File: config.mk
export PLATFORM = ihp-sg13g2
export DESIGN_NAME = risc_v_mike_ifu
export DESIGN_NICKNAME = d
export VERILOG_FILES = /design/src/rtl/risc_v_mike_ifu.sv
export SDC_FILE = /design/constraint.sdc
export NUM_CORES = 1
export LEC_CHECK = 0
export BUFFER_PORTS_ARGS = -buffer_cell sg13g2_buf_2
export CAP_MARGIN = 10
export CORE_ASPECT_RATIO = 0.6
export CORE_MARGIN = 24
export CORE_UTILIZATION = 56
export DETAILED_ROUTE_END_ITERATION = 10
export GPL_TIMING_DRIVEN = 1
export PLACE_DENSITY_LB_ADDON = 0.2
export SYNTH_ARGS = -nofsm -noshare
export SYNTH_HDL_FRONTEND = slang
export SYNTH_SLANG_ARGS = --single-unit
export TNS_END_PERCENT = 30
File: constraint.sdc
create_clock -name clk -period 1.7 [get_ports clk]
set_input_delay 0.34 -clock clk [delete_from_list [all_inputs] [get_ports clk]]
set_output_delay 0.34 -clock clk [all_outputs]
set_load 0.02 [all_outputs]
File: src/rtl/risc_v_mike_ifu.sv
// Instruction fetch unit: owns the fetch PC, issues one-at-a-time word fetches and buffers replies for decode.
// Optional RISC_V_MIKE_IFU_MISALIGN_TRAP_EN: a misaligned redirect target halts fetch and sets a sticky misalign_err.
module risc_v_mike_ifu #(
   parameter logic [31:0] RESET_PC   = 32'h0000_0000,
   parameter int          FIFO_DEPTH = 2
) (
   input  logic        clk,
   input  logic        rst,
   output logic        imem_req,
   output logic [31:0] imem_addr,
   input  logic        imem_gnt,
   input  logic        imem_rvalid,
   input  logic [31:0] imem_rdata,
   input  logic        redirect_valid,
   input  logic [31:0] redirect_pc,
   output logic        instr_valid,
   output logic [31:0] instr,
   output logic [31:0] instr_pc,
   input  logic        instr_ready,
   output logic        misalign_err,
   output logic [1:0]  dbg_state
);

   localparam int PW = (FIFO_DEPTH > 1) ? $clog2(FIFO_DEPTH) : 1;
   localparam int CW = $clog2(FIFO_DEPTH + 1);
   localparam logic [PW-1:0] LAST_PTR = PW'(FIFO_DEPTH - 1);
   localparam logic [CW-1:0] DEPTH_C  = CW'(FIFO_DEPTH);

   localparam logic [1:0] ST_RESET = 2'd0;
   localparam logic [1:0] ST_FETCH = 2'd1;
   localparam logic [1:0] ST_WAIT  = 2'd2;
   localparam logic [1:0] ST_FULL  = 2'd3;

   logic [31:0]   r_fetch_pc;
   logic [31:0]   r_tag_pc;
   logic          r_outstanding;
   logic          r_discard;
   logic          r_halt;
   logic [31:0]   r_fifo_pc   [FIFO_DEPTH];
   logic [31:0]   r_fifo_word [FIFO_DEPTH];
   logic [PW-1:0] r_rd_ptr;
   logic [PW-1:0] r_wr_ptr;
   logic [CW-1:0] r_count;

   logic          w_pop;
   logic          w_push;
   logic          w_grant;
   logic [CW:0]   w_credit;

   function automatic logic [PW-1:0] next_ptr(input logic [PW-1:0] p);
      return (p == LAST_PTR) ? '0 : p + 1'b1;
   endfunction

   // Handshakes: imem_req/imem_addr hold until imem_gnt; a word moves to decode when instr_valid & instr_ready.
   assign w_pop    = instr_valid & instr_ready;
   assign w_credit = {1'b0, r_count} + {{CW{1'b0}}, r_outstanding} - {{CW{1'b0}}, w_pop};
   assign imem_req = rst & ~redirect_valid & ~r_halt & (~r_outstanding | imem_rvalid)
                     & (w_credit < {1'b0, DEPTH_C});
   assign w_grant  = imem_req & imem_gnt;
   assign w_push   = imem_rvalid & ~r_discard & ~redirect_valid;

   assign imem_addr    = r_fetch_pc;
   assign instr_valid  = (r_count != '0);
   assign instr        = r_fifo_word[r_rd_ptr];
   assign instr_pc     = r_fifo_pc[r_rd_ptr];
   assign misalign_err = r_halt;

   always_ff @(posedge clk or negedge rst) begin
      if (!rst) begin
         r_fetch_pc    <= RESET_PC;
         r_tag_pc      <= '0;
         r_outstanding <= 1'b0;
         r_discard     <= 1'b0;
         r_rd_ptr      <= '0;
         r_wr_ptr      <= '0;
         r_count       <= '0;
         for (int i = 0; i < FIFO_DEPTH; i++) begin
            r_fifo_pc[i]   <= '0;
            r_fifo_word[i] <= '0;
         end
      end else if (redirect_valid) begin
         // The low PC bits are masked, so a misaligned target fetches its containing word.
         r_fetch_pc <= redirect_pc & 32'hFFFF_FFFC;
         r_count    <= '0;
         r_rd_ptr   <= '0;
         r_wr_ptr   <= '0;
         r_discard  <= r_outstanding & ~imem_rvalid;
         if (imem_rvalid) r_outstanding <= 1'b0;
      end else begin
         if (w_grant) begin
            r_fetch_pc    <= r_fetch_pc + 32'd4;
            r_tag_pc      <= r_fetch_pc;
            r_outstanding <= 1'b1;
         end else if (imem_rvalid) begin
            r_outstanding <= 1'b0;
         end
         if (imem_rvalid && r_discard) r_discard <= 1'b0;
         if (w_push) begin
            r_fifo_pc[r_wr_ptr]   <= r_tag_pc;
            r_fifo_word[r_wr_ptr] <= imem_rdata;
            r_wr_ptr              <= next_ptr(r_wr_ptr);
         end
         if (w_pop) r_rd_ptr <= next_ptr(r_rd_ptr);
         if (w_push && !w_pop)      r_count <= r_count + 1'b1;
         else if (!w_push && w_pop) r_count <= r_count - 1'b1;
      end
   end

`ifdef RISC_V_MIKE_IFU_MISALIGN_TRAP_EN
   always_ff @(posedge clk or negedge rst) begin
      if (!rst)                                             r_halt <= 1'b0;
      else if (redirect_valid && (redirect_pc[1:0] != 2'b00)) r_halt <= 1'b1;
   end
`else
   assign r_halt = 1'b0;
`endif

   always_comb begin
      dbg_state = ST_FETCH;
      if (!rst)                                          dbg_state = ST_RESET;
      else if (r_count == DEPTH_C)                       dbg_state = ST_FULL;
      else if ((r_outstanding && !imem_req) || r_halt)   dbg_state = ST_WAIT;
   end

   // The credit term in imem_req reserves a slot for every outstanding word.
   a_no_push_full: assert property (@(posedge clk) disable iff (!rst) !(w_push && (r_count == DEPTH_C)));

endmodule

; Yosys cells after proc, flatten, opt, wreduce, memory -nomap -nowiden
; Cells that the tools add are included.
[op_classes]
add_sub_neg = 7
mux = 29
n_reduce_logical = 16
magnitude_cmp = 4
bitwise_logic = 15
shift = 0
div = 0
eq_ne = 1
multipliers = 0
[ops]
columns = op, count
row1 = two-way mux 32 bit, 9
row2 = bitwise mux 64 bit, 2
row3 = "adder 32 x 3 -> 32 bit, second input constant", 1
row4 = demux 32 bit (select 1 bit), 1
row5 = two-way mux 2 bit, 6
row6 = two-way mux 1 bit, 11
row7 = nonzero test 2 bit, 5
row8 = bitwise AND 1 bit, 8
row9 = logical AND 1 bit, 5
row10 = "greater-or-equal comparator 2 bit, second input constant", 2
row11 = inverter 1 bit, 4
row12 = inverter 1 -> 2 bit, 2
row13 = AND reduction 2 bit, 2
row14 = adder 2 x 1 -> 3 bit, 1
row15 = zero test 1 bit, 3
row16 = "< comparator 3 x 2 -> 1 bit, second input constant", 1
row17 = nonzero test 3 bit, 1
row18 = subtractor 3 x 1 -> 3 bit, 1
row19 = "adder 1 bit, second input constant", 2
row20 = "adder 2 x 1 -> 2 bit, second input constant", 1
row21 = "equality test 2 bit, second input constant", 1
row22 = "< comparator 2 x 1 -> 1 bit, second input constant", 1
row23 = "subtractor 2 x 1 -> 2 bit, second input constant", 1
row24 = OR 1 bit, 1
[word_totals]
out_inout_bits = 101
mem_bits_rw = 0
mem_bits_ro = 0
latch_bits = 0
register_bits = 198
elab_cells = 83
n_memories = 0
in_bits = 70

; Logic depth before layout (Yosys ltp)
; Gate-level depths: netlist (run 1).
[logic_depth]
word_depth = 10
ltp_mapped = 10
depth_no_buf = 5

; Worst setup path before layout (run 1)
; OpenSTA, ideal clock, no wires.
[synth_timing]
path_type = register to register
start = register r_fetch_pc[2], in the netlist imem_addr[2]
end = register r_fetch_pc[23], in the netlist imem_addr[23]
n_path_buf = 1
required_time_ns = 1.578
period_less_slack_ns = 1.366
slack_ns = 0.334
arrival_time_ns = 1.245
stages_incl_launch_ff = 7
setup_ns = 0.122
cell_sequence = dfrbpq_1 > buf_16 > nand4_1 > or4_1 > or3_2 > nor4_2 > mux2_1
[synth_via]
elab_chain_len = 3
[synth_rtl]
columns = element, line
row1 = start: declaration, 34  ; logic [31:0] r_fetch_pc;
row2 = start signal: assignment, 83  ; r_fetch_pc <= redirect_pc & 32'hFFFF_FFFC;
row3 = start signal: assignment, 91  ; r_fetch_pc <= r_fetch_pc + 32'd4;
row4 = adder 32 x 3 -> 32 bit, 91
row5 = two-way mux 32 bit, 90  ; if (w_grant) begin
row6 = two-way mux 32 bit, 81  ; end else if (redirect_valid) begin
; No other way between the ends. The select of a mux whose other input is x is not followed.
; A chain may end at the register's enable or synchronous reset.

; Final worst setup path (run 1)
[layout_timing]
start = register r_count[0]
end = output imem_req
[layout_via]
elab_chain_len = 5
word_cells_on_any_way = 6
classes_between = add/sub: 2 / order compare: 1 / bitwise: 2 / reduce/logical: 1
[layout_rtl]
columns = element, line
row1 = start: declaration, 43  ; logic [CW-1:0] r_count;
row2 = start signal: assignment, 104  ; if (w_push && !w_pop) r_count <= r_count + 1'b1;
row3 = start signal: assignment, 105  ; else if (!w_push && w_pop) r_count <= r_count - 1'b1;
row4 = branches (longest 2 deep; another with adder 2 x 1 -> 3 bit), --
row5 = subtractor 3 x 1 -> 3 bit *, 56  ; assign w_credit = {1'b0, r_count} + {{CW{1'b0}}, r_outstanding} - {{CW{1'b0}}, w_pop};
row6 = < comparator 3 x 2 -> 1 bit *, 58  ; & (w_credit < {1'b0, DEPTH_C});
row7 = bitwise AND 1 bit *, 58
row8 = end: declaration, 9  ; output logic imem_req,
; Every way passes the cells marked *.

==> results of run 1 <==
## cells in the final DEF, fill, tap and decap left out, drive strengths merged
master	netlist	layout
buf	68	319
mux2	208	208
dfrbpq	190	190
nand2	57	57
o21ai	39	39
nand3	38	38
inv	19	21
nor2b	16	16
nand4	15	15
nor3	15	15
nor2	13	13
a22oi	10	10
a21oi	10	10
a21o	9	9
or4	8	8
nor4	8	8
nand2b	7	7
nand3b	7	7
tielo	1	5
or2	3	3
and3	3	3
xnor2	3	3
a221oi	3	3
and2	2	2
or3	2	2
and4	2	2
xor2	1	1
## stage by stage
step           cells  hold WS [ns]
2_1_floorplan    761         0.273
3_3_place_gp     962         0.291
3_5_place_dp     962         0.294
4_1_cts         1013         0.131
5_1_grt         1014         0.130
6_report        1014         0.146
## flip-flops by register name (all words and copies together) (netlist names)
name           cells
r_outstanding      1
r_tag_pc          30
r_discard          1
r_count            2
r_fifo_word       64
r_rd_ptr           1
r_fifo_pc         60
imem_addr         30
r_wr_ptr           1
## kinds of logic (layout without fill, tap and decap cells)
kind of cell           after synthesis  count (layout)  share of synthesized area [%]
XOR/XNOR                             4               4                          0.351
AND/OR/NAND/NOR                    196             196                           11.2
flip-flops                         190             190                           56.2
buffers and inverters               87             340                           5.13
multiplexers                       208             208                           22.8
other                                1               5                         0.0438
AO/OA/AOI/OAI                       71              71                           4.32
## final timing paths
check | start | endpoint | slack [ns] | cells past startpoint
setup reg to reg | imem_addr[10]$_DFFE_PN0P_ | imem_addr[29]$_DFFE_PN0P_ | 0.19 | 5
hold / removal | redirect_pc[6] | imem_addr[6]$_DFFE_PN0P_ | 0.15 | 3
hold reg to reg | r_tag_pc[21]$_DFFE_PN0P_ | r_tag_pc[21]$_DFFE_PN0P_ | 0.30 | 2
min in group asynchronous | rst | r_count[1]$_DFFE_PN0P_ | 0.18 | 1
max in group asynchronous | rst | r_fifo_word[16]$_DFFE_PN0P_ | 0.55 | 5
setup / recovery | r_count[0]$_DFFE_PN0P_ | imem_req | 0.09 | 7
## what timing repair did
action	CTS	global route
pin swaps	0	1
hold buffers	0	0
gates resized for setup	3	3
setup buffers	0	1
endpoints found under the setup margin	2	1
## area by class of cell
| type | count | area (um^2) |
|---|---|---|
| sequential | 190 | 9310 |
| fill | 1231 | 8650 |
| multi-input combinational | 479 | 6410 |
| timing repair buffer | 270 | 2480 |
| clock buffer | 49 | 1500 |
| inverter | 19 | 103 |
| tie | 5 | 36.3 |
| clock inverter | 2 | 10.9 |
## worst reg2reg max path, stage delays in order, from the launching register on
cell and delay [ns]:
dfrbpq_1 0.25, nand4_1 0.32, or4_1 0.31, nor4_2 0.26
nand4_1 0.17, nand4_1 0.07
## routing by layer
metal	track usage, %	vias up	part of all wire, %
Metal3	14.6	136	44
Metal1	-	3340	-
Metal2	23.0	3190	54
Metal4	0.0263	2	2.0
Metal5	0	-	0.097
## where the power goes
| part | switching, mW | internal, mW | total (mW) |
|---|---|---|---|
| Combinational | 1.17 | 1.36 | 2.54 |
| Sequential | 0.552 | 7.79 | 8.34 |
| Clock | 1.39 | 2.80 | 4.19 |
==> impl_metrics.csv, run 1 <==
group,metric,value,unit
die,initial_standard_cell_utilization_of_the_core,58.1,%
drt,drt-total-wl,34900,um
drt,final_antenna_net_count,0,
cts,clock_latency,0.38,ns
worst_setup_path,timing.critical_path.slowest_stage_cell,"dfrbpq_1",
status,violations_in_the_final_reports,"fanout limit",
cts,clk_transition_reported_paths,0.03,ns
synth,synth.area.top_cells,"dfrbpq_1 56%, mux2_1 23%, nand2_1 2.5%",
global_routing,via_count_of_the_first_global_routing_pass,7156,
synth,ys_warn_count,1,
power,power.total,15.1,mW
final_layout,antenna_fix_cells,0,
cts,tritoncts,"done",
worst_setup_path,number_of_buffers_and_inverters_on_the_critical_path,3,
worst_setup_path,cell_family_with_most_cp_delay,"buffers and inverters",
power,cellLeakagePower,704,nW
final_layout,finish.utilization,69.7,%
synth,synthCells,757,
drt,routed-via-count,6668,
placed_design,placed_area,18300,um^2
die,die_x,270,um
placed_design,gp_congestion,0.534,
synth,ys_seq_elements,190,
sta,hold_violations,0,
synth,synth.most_common_cell,"mux2_1",
cts,cts-root-to-sink-buffers,3,
sta,setup_ws,0.0924,ns
synth,synthDominantCellAreaShare,56.2,%
drt,first_pass_iters,4,
worst_setup_path,critical-path-top-cell-by-count,"buf_2",
synth,netlist_area,16600,um^2
global_routing,global_route.usage.total,9.19,%
global_routing,grt_max_degree,17,
synth,postSynth.topFlopCell,"dfrbpq_1",
placed_design,place_worst_setup_slack,0.133,ns
die,nWellTaps,0,
sta,finalClockSkew,0.0241,ns
die,fp.coreArea,28500,um^2
synth,synthTopCellsByCount,"207 x mux2_1, 190 x dfrbpq_1, 57 x nand2_1, 39 x o21ai_1, 38 x nand3_1",
global_routing,first_pass_grt_wire_length,52700,um
status,status,"complete, but fails checks",
sta,totalNegativeSetupSlack,0,ns
synth,yosys.cell_types.count,36,
synth,syn_area_per_cell,21.9,um^2
final_layout,drive_above_1_share,25.1,%
sta,timing_max_transition_violations_final,0,
synth,post_synthesis_cell_type_with_the_largest_combined_area,"dfrbpq_1",
worst_setup_path,cp_data_required_time,1.36,ns
drt,detail_route.wl_per_cell,34.5,um
worst_setup_path,crit_path_max_incr_delay,0.22,ns
flow_run,max_cap_viol_count,0,
drt,wl_metal2,18900,um
global_routing,grt_antenna_before_repair,0,
cts,cts.sink_count,190,
die,dieArea,48900,um^2
cts,cts-htree-levels,5,
cts,cts_buffer_count,49,
sta,finalCritPeriodShare,94.6,%
final_layout,area_growth,19.9,%
power,power_density,759,nW/um^2
die,die-height,181,um
drt,route.detailed.vias_per_inst,6.58,
drt,metal4_wirelength,703,um
worst_setup_path,cp_cell_sequence,"buf_8 -> nor2_2 -> o21ai_1 -> buf_2 -> nand2_2 -> and3_1 -> buf_2",
synth,synth-seq-area-share,56.2,%
die,row_count,34,
final_layout,finalInstanceArea,19900,um^2
worst_setup_path,setup.worst_path.class,"reg2out",
global_routing,grt-ovfl-total,0,
worst_setup_path,cp_max_fo,7,
worst_setup_path,setup.worst_path.start_class,"flop",
placed_design,dpl.hpwl,27500,um
hold_path,holdCritPathClass,"in2reg",
placed_design,place.port_buffers,163,
sta,maxSlewHeadroom,84.6,%
cts,cts_root_buf,"buf_8",
sta,timing.final.setup_violations,0,
power,irDropWorstVdd,6.39,mV
final_layout,finalNetCount,1084,
sta,pins_over_their_fanout_limit,1,
drt,detail_route.iter0.violations,368,
sta,clock.fmax,0.622,GHz
worst_setup_path,cp_data_arrival_time,1.27,ns
drt,wl_metal3,15300,um
sta,timing_worst_slew_pin_value,0.385,ns
drt,route.detailed.drc,0,
die,ios,171,
sta,finalWorstPathRequiredPeriod,1.61,ns
worst_setup_path,endpoint_kind,"output pin",
(Power assumes the default switching activity.)
==> run 2, diff against run 1 <==
--- a/config.mk
+++ b/config.mk
@@ -12,7 +12,7 @@
 export CORE_UTILIZATION = 56
 export DETAILED_ROUTE_END_ITERATION = 10
 export GPL_TIMING_DRIVEN = 1
-export PLACE_DENSITY_LB_ADDON = 0.2
+export PLACE_DENSITY = 0.82
 export SYNTH_ARGS = -nofsm -noshare
 export SYNTH_HDL_FRONTEND = slang
 export SYNTH_SLANG_ARGS = --single-unit
==> run 2 against run 1 <==
The flow still finishes with violations (fanout limit); cell area down 0.24%; combinational power fell by 2%; total power down 0.64%; count of clock-buffer cells in the layout unchanged; non-clock buffer count increased by 4; final cell count rose by 0.39%.
==> impl_metrics.csv, run 2 (same netlist as run 1, synthesis figures left out) <==
group,metric,value,unit
flow_run,max_cap_viol_count,0,
global_routing,grt_max_degree,17,
status,status,"complete, but fails checks",
sta,hold_violations,0,
cts,cts_root_buf,"buf_8",
sta,timing_max_transition_violations_final,0,
worst_setup_path,cp_max_fo,8,
die,row_count,34,
sta,clock.fmax,0.620,GHz
cts,cts-root-to-sink-buffers,3,
drt,drt-total-wl,33800,um
power,irDropWorstVdd,10.4,mV
final_layout,registers_with_the_highest_flip_flop_counts,"r_fifo_word: 64 flops, r_fifo_pc: 60 flops",
die,nWellTaps,0,
power,power_density,756,nW/um^2
drt,first_pass_iters,5,
cts,clk_transition_reported_paths,0.03,ns
sta,maxSlewHeadroom,84.4,%
die,die_x,270,um
final_layout,layout_common_cells,"207 x mux2_1, 190 x dfrbpq_1, 182 x buf_2, 82 x buf_1, 57 x nand2_1",
die,initial_standard_cell_utilization_of_the_core,58.1,%
die,die-height,181,um
status,violations_in_the_final_reports,"fanout limit",
drt,route.detailed.drc,0,
worst_setup_path,setup.worst_path.class,"reg2out",
worst_setup_path,cp_data_arrival_time,1.27,ns
sta,timing.final.setup_violations,0,
cts,cts-htree-levels,5,
global_routing,grt_antenna_before_repair,0,
die,ios,171,
drt,metal4_wirelength,637,um
global_routing,via_count_of_the_first_global_routing_pass,6896,
worst_setup_path,cp_data_required_time,1.36,ns
final_layout,area_growth,19.6,%
sta,setup_ws,0.0858,ns
drt,wl_metal2,18300,um
global_routing,global_route.usage.total,8.93,%
hold_path,holdCritPathClass,"in2reg",
final_layout,antenna_fix_cells,0,
placed_design,placed_area,18300,um^2
final_layout,finish.utilization,69.5,%
final_layout,finalNetCount,1088,
placed_design,gp_congestion,0.530,
final_layout,layout_commonest_cell,"mux2_1",
power,cellLeakagePower,703,nW
final_layout,largest-register,"r_fifo_word",
cts,tritoncts,"done",
worst_setup_path,setup.worst_path.start_class,"flop",
placed_design,dpl.hpwl,26500,um
sta,finalWorstPathRequiredPeriod,1.61,ns
die,fp.coreArea,28500,um^2
placed_design,place.port_buffers,163,
final_layout,largest_register_ff_count,64,
drt,routed-via-count,6475,
placed_design,place_worst_setup_slack,0.139,ns
cts,cts_buffer_count,49,
global_routing,grt-ovfl-total,0,
cts,cts.sink_count,190,
global_routing,first_pass_grt_wire_length,50900,um
drt,detail_route.wl_per_cell,33.2,um
sta,rsz0062_at_grt,"no",
worst_setup_path,regToRegSetupSlack,0.23,ns
final_layout,finalInstanceArea,19800,um^2
final_layout,drive_above_1_share,24.7,%
cts,clock_latency,0.37,ns
drt,final_antenna_net_count,0,
die,dieArea,48900,um^2
sta,finalClockSkew,0.00690,ns
drt,route.detailed.vias_per_inst,6.36,
drt,wl_metal3,14800,um
drt,detail_route.iter0.violations,257,
sta,timing_worst_slew_pin_value,0.392,ns
sta,totalNegativeSetupSlack,0,ns
sta,finalCritPeriodShare,95.0,%
sta,pins_over_their_fanout_limit,1,
worst_setup_path,endpoint_kind,"output pin",
## run 2: routing by layer
| layer | GRT usage, % | vias up | share of wire [%] |
|---|---|---|---|
| Metal4 | 0 | 0 | 1.9 |
| Metal2 | 22.1 | 2976 | 54 |
| Metal1 | - | 3360 | - |
| Metal3 | 14.4 | 139 | 44 |
| Metal5 | 0 | - | 0 |
## run 2: repair_timing
action,4_1_cts,5_1_grt
resized for setup,1,3
hold buffers,0,0
pin swaps,0,1
setup buffers,0,1
endpoints found under the setup margin,1,10
## run 2: power by group
part / switching, mW / internal (mW)
sequential: 0.529 / 7.79
clock: 1.35 / 2.79
combinational: 1.14 / 1.36
total: 3.03 / 11.9
## run 2: layout make-up
class	instances	area (um^2)
Sequential cell	190	9310
Fill cell	1232	8690
Multi-Input combinational cell	479	6400
Timing Repair Buffer	274	2450
Clock buffer	49	1500
Inverter	19	103
Tie cell	5	36.3
Clock inverter	2	10.9
## run 2: stage by stage
step	hold slack [ns]	cells	power (mW)
2_1_floorplan	0.273	761	9.88
6_report	0.141	1018	15.0
5_1_grt	0.119	1018	15.5
3_5_place_dp	0.292	966	10.9
4_1_cts	0.114	1017	15.0
3_3_place_gp	0.285	966	10.8
## run 2: critical path, cell delays in order (launching register included)
cell and delay (ns):
dfrbpq_1 0.18, buf_2 0.12, nor2_1 0.07, o21ai_1 0.12
buf_2 0.11, nand2_1 0.09, and3_1 0.12, buf_2 0.10
## run 2: final timing paths
path                                           start                           to  cells past startpoint
setup / recovery              r_count[0]$_DFFE_PN0P_                     imem_req                      7
min in group asynchronous                        rst      r_tag_pc[5]$_DFFE_PN0P_                      2
hold reg to reg             r_tag_pc[15]$_DFFE_PN0P_     r_tag_pc[15]$_DFFE_PN0P_                      2
setup reg to reg           imem_addr[16]$_DFFE_PN0P_    imem_addr[20]$_DFFE_PN0P_                      5
hold / removal                        redirect_pc[6]     imem_addr[6]$_DFFE_PN0P_                      3
max in group asynchronous                        rst  r_fifo_word[27]$_DFFE_PN0P_                      5
==> run 3, diff against run 2 <==
--- a/config.mk
+++ b/config.mk
@@ -5,14 +5,14 @@
 export SDC_FILE = /design/constraint.sdc
 export NUM_CORES = 1
 export LEC_CHECK = 0
-export BUFFER_PORTS_ARGS = -buffer_cell sg13g2_buf_2
+export BUFFER_PORTS_ARGS = -buffer_cell sg13g2_buf_1
 export CAP_MARGIN = 10
 export CORE_ASPECT_RATIO = 0.6
 export CORE_MARGIN = 24
-export CORE_UTILIZATION = 56
+export CORE_UTILIZATION = 44
 export DETAILED_ROUTE_END_ITERATION = 10
 export GPL_TIMING_DRIVEN = 1
-export PLACE_DENSITY = 0.82
+export PLACE_DENSITY = 0.66
 export SYNTH_ARGS = -nofsm -noshare
 export SYNTH_HDL_FRONTEND = slang
 export SYNTH_SLANG_ARGS = --single-unit
==> run 3 against run 2 <==
The flow still finishes with violations (fanout limit); combinational power decreased by 5%; sequential share of layout area increased by 0.53 points; count of clock-buffer cells in the layout unchanged; first-iteration DRC count increased by 45%; total power decreased by 0.86%; global-route usage decreased by 1.4 points; worst hold slack got worse by 0.0077 ns; highest routed layer unchanged; routed wire length increased by 1.2%; register-to-register slack improved by 0.04 ns; non-clock buffer count increased by 8.
==> impl_metrics.csv, run 3 (same netlist as run 1, synthesis figures left out) <==
group,metric,value,unit
status,status,"complete, but fails checks",
status,violations_in_the_final_reports,"fanout limit",
global_routing,first_pass_grt_wire_length,51000,um
worst_setup_path,setup.worst_path.class,"reg2out",
cts,cts-root-to-sink-buffers,3,
drt,final_antenna_net_count,0,
worst_setup_path,endpoint_kind,"output pin",
sta,clock.fmax,0.630,GHz
worst_setup_path,cp_data_arrival_time,1.25,ns
global_routing,via_count_of_the_first_global_routing_pass,6957,
flow_run,max_cap_viol_count,0,
worst_setup_path,cp_max_fo,7,
placed_design,gp_congestion,0.520,
final_layout,registers_with_the_highest_flip_flop_counts,"r_fifo_word: 64 flops, r_fifo_pc: 60 flops",
sta,finalCritPeriodShare,93.4,%
power,cellLeakagePower,1220,nW
final_layout,largest-register,"r_fifo_word",
cts,clock_latency,0.37,ns
final_layout,multi_input_area,6400,um^2
drt,detail_route.wl_per_cell,33.3,um
sta,hold_violations,0,
die,row_count,39,
cts,cts_root_buf,"buf_8",
sta,pins_over_their_fanout_limit,1,
final_layout,antenna_fix_cells,0,
cts,tritoncts,"done",
sta,finalClockSkew,0.00525,ns
final_layout,area_taken_by_flip_flops_and_latches,9310,um^2
die,ios,171,
global_routing,grt.busiest_layer,"Metal2",
power,irDropWorstVdd,4.79,mV
drt,routed-via-count,6405,
die,initial_standard_cell_utilization_of_the_core,44.9,%
cts,clk_transition_reported_paths,0.03,ns
cts,postCtsHoldBufs,0,
final_layout,largest_register_ff_count,64,
worst_setup_path,timing.critical_path.slowest_stage_cell,"dfrbpq_2",
final_layout,area_growth,18.3,%
worst_setup_path,number_of_buffers_and_inverters_on_the_critical_path,3,
worst_setup_path,crit_path_max_incr_delay,0.25,ns
die,dieArea,59200,um^2
cts,cts_buffer_count,49,
global_routing,global_route.usage.total,7.52,%
power,power.total,14.8,mW
global_routing,grt_max_degree,17,
sta,rsz0062_at_grt,"no",
final_layout,drive_above_1_share,8.97,%
worst_setup_path,cp_data_required_time,1.36,ns
global_routing,global_route.usage.metal2,17.7,%
die,nWellTaps,0,
global_routing,gr-usage-metal3,12.9,%
global_routing,use_metal4,0,%
sta,maxSlewHeadroom,84.9,%
drt,route.detailed.vias_per_inst,6.24,
drt,first_pass_iters,4,
final_layout,layout_commonest_cell,"buf_1",
hold_path,holdCritPathClass,"in2reg",
worst_setup_path,cp_cell_sequence,"buf_8 -> buf_1 -> mux2_1 -> buf_1",
placed_design,dpl.hpwl,27200,um
cts,cts.sink_count,190,
die,die-height,198,um
final_layout,layout_common_cells,"251 x buf_1, 207 x mux2_1, 188 x dfrbpq_1, 57 x nand2_1, 41 x buf_8",
global_routing,grt-ovfl-total,0,
sta,finalWorstPathRequiredPeriod,1.59,ns
drt,detail_route.iter0.violations,373,
die,fp.coreArea,36900,um^2
global_routing,grt_antenna_before_repair,0,
drt,route.detailed.drc,0,
cts,cts-htree-levels,5,
placed_design,place.port_buffers,163,
final_layout,finalNetCount,1096,
worst_setup_path,critical-path-top-cell-by-count,"buf_1",
drt,drt-total-wl,34200,um
sta,totalNegativeSetupSlack,0,ns
worst_setup_path,cell_family_with_most_cp_delay,"buffers and inverters",
sta,timing_worst_slew_pin_value,0.380,ns
final_layout,fillerInstances,1957,
sta,timing.final.setup_violations,0,
die,die_x,298,um
sta,timing_max_transition_violations_final,0,
worst_setup_path,setup.worst_path.start_class,"flop",
power,power_density,757,nW/um^2
[run 3: what timing repair did]
item                                    in CTS  in global routing
endpoints found under the setup margin      12                  8
setup buffers                                0                  0
pin swaps                                    0                  1
resized for setup                            1                  4
[run 3: area by class of cell]
type                    count  area share [%]
clock inverters             2          0.0556
multi-input cells         479            32.7
inverters                  19           0.528
tie cells                   5           0.185
repair buffers            282            11.4
clock buffers              49            7.68
flip-flops and latches    190            47.5
[run 3: final timing paths]
path | from | to | slack, ns | cells after the start
max in group asynchronous | rst | r_fifo_word[8]$_DFFE_PN0P_ | 0.60 | 5
worst min register to register | r_tag_pc[9]$_DFFE_PN0P_ | r_tag_pc[9]$_DFFE_PN0P_ | 0.30 | 2
worst min-delay path | redirect_pc[6] | imem_addr[6]$_DFFE_PN0P_ | 0.13 | 3
worst max-delay path | r_rd_ptr$_DFFE_PN0P_ | instr[9] | 0.11 | 4
min in group asynchronous | rst | imem_addr[22]$_DFFE_PN0P_ | 0.57 | 3
worst max register to register | imem_addr[15]$_DFFE_PN0P_ | imem_addr[20]$_DFFE_PN0P_ | 0.27 | 5
[run 3: per-layer routing]
| metal | routed length, um | share of wire [%] | vias to the layer above |
|---|---|---|---|
| Metal1 | - | - | 3365 |
| Metal2 | 17800 | 52 | 2984 |
| Metal3 | 16100 | 47 | 56 |
| Metal4 | 289 | 0.85 | 0 |
| Metal5 | 0 | 0 | - |
[run 3: per-stage QoR]
step | util, % | hold slack, ns | worst slack (ns) | cell area (um^2) | std cells
3_3_place_gp | 49.0 | 0.286 | 0.140 | 18100 | 975
3_5_place_dp | 49.0 | 0.292 | 0.0974 | 18100 | 975
4_1_cts | 53.1 | 0.116 | 0.0289 | 19600 | 1026
5_1_grt | 53.2 | 0.122 | 0.00932 | 19600 | 1026
2_1_floorplan | - | 0.273 | 0.334 | 16600 | 761
6_report | 53.2 | 0.133 | 0.111 | 19600 | 1026
[run 3: worst min-delay path, stage by stage]
cell     delay (ns)
buf_1          0.05
nand2_1        0.04
o21ai_1        0.04
[run 3: where the power goes]
group	internal, mW	total [mW]	switching [mW]
Sequential	7.79	8.30	0.506
Combinational	1.23	2.37	1.15
Clock	2.79	4.17	1.37
Total	11.8	14.8	3.03
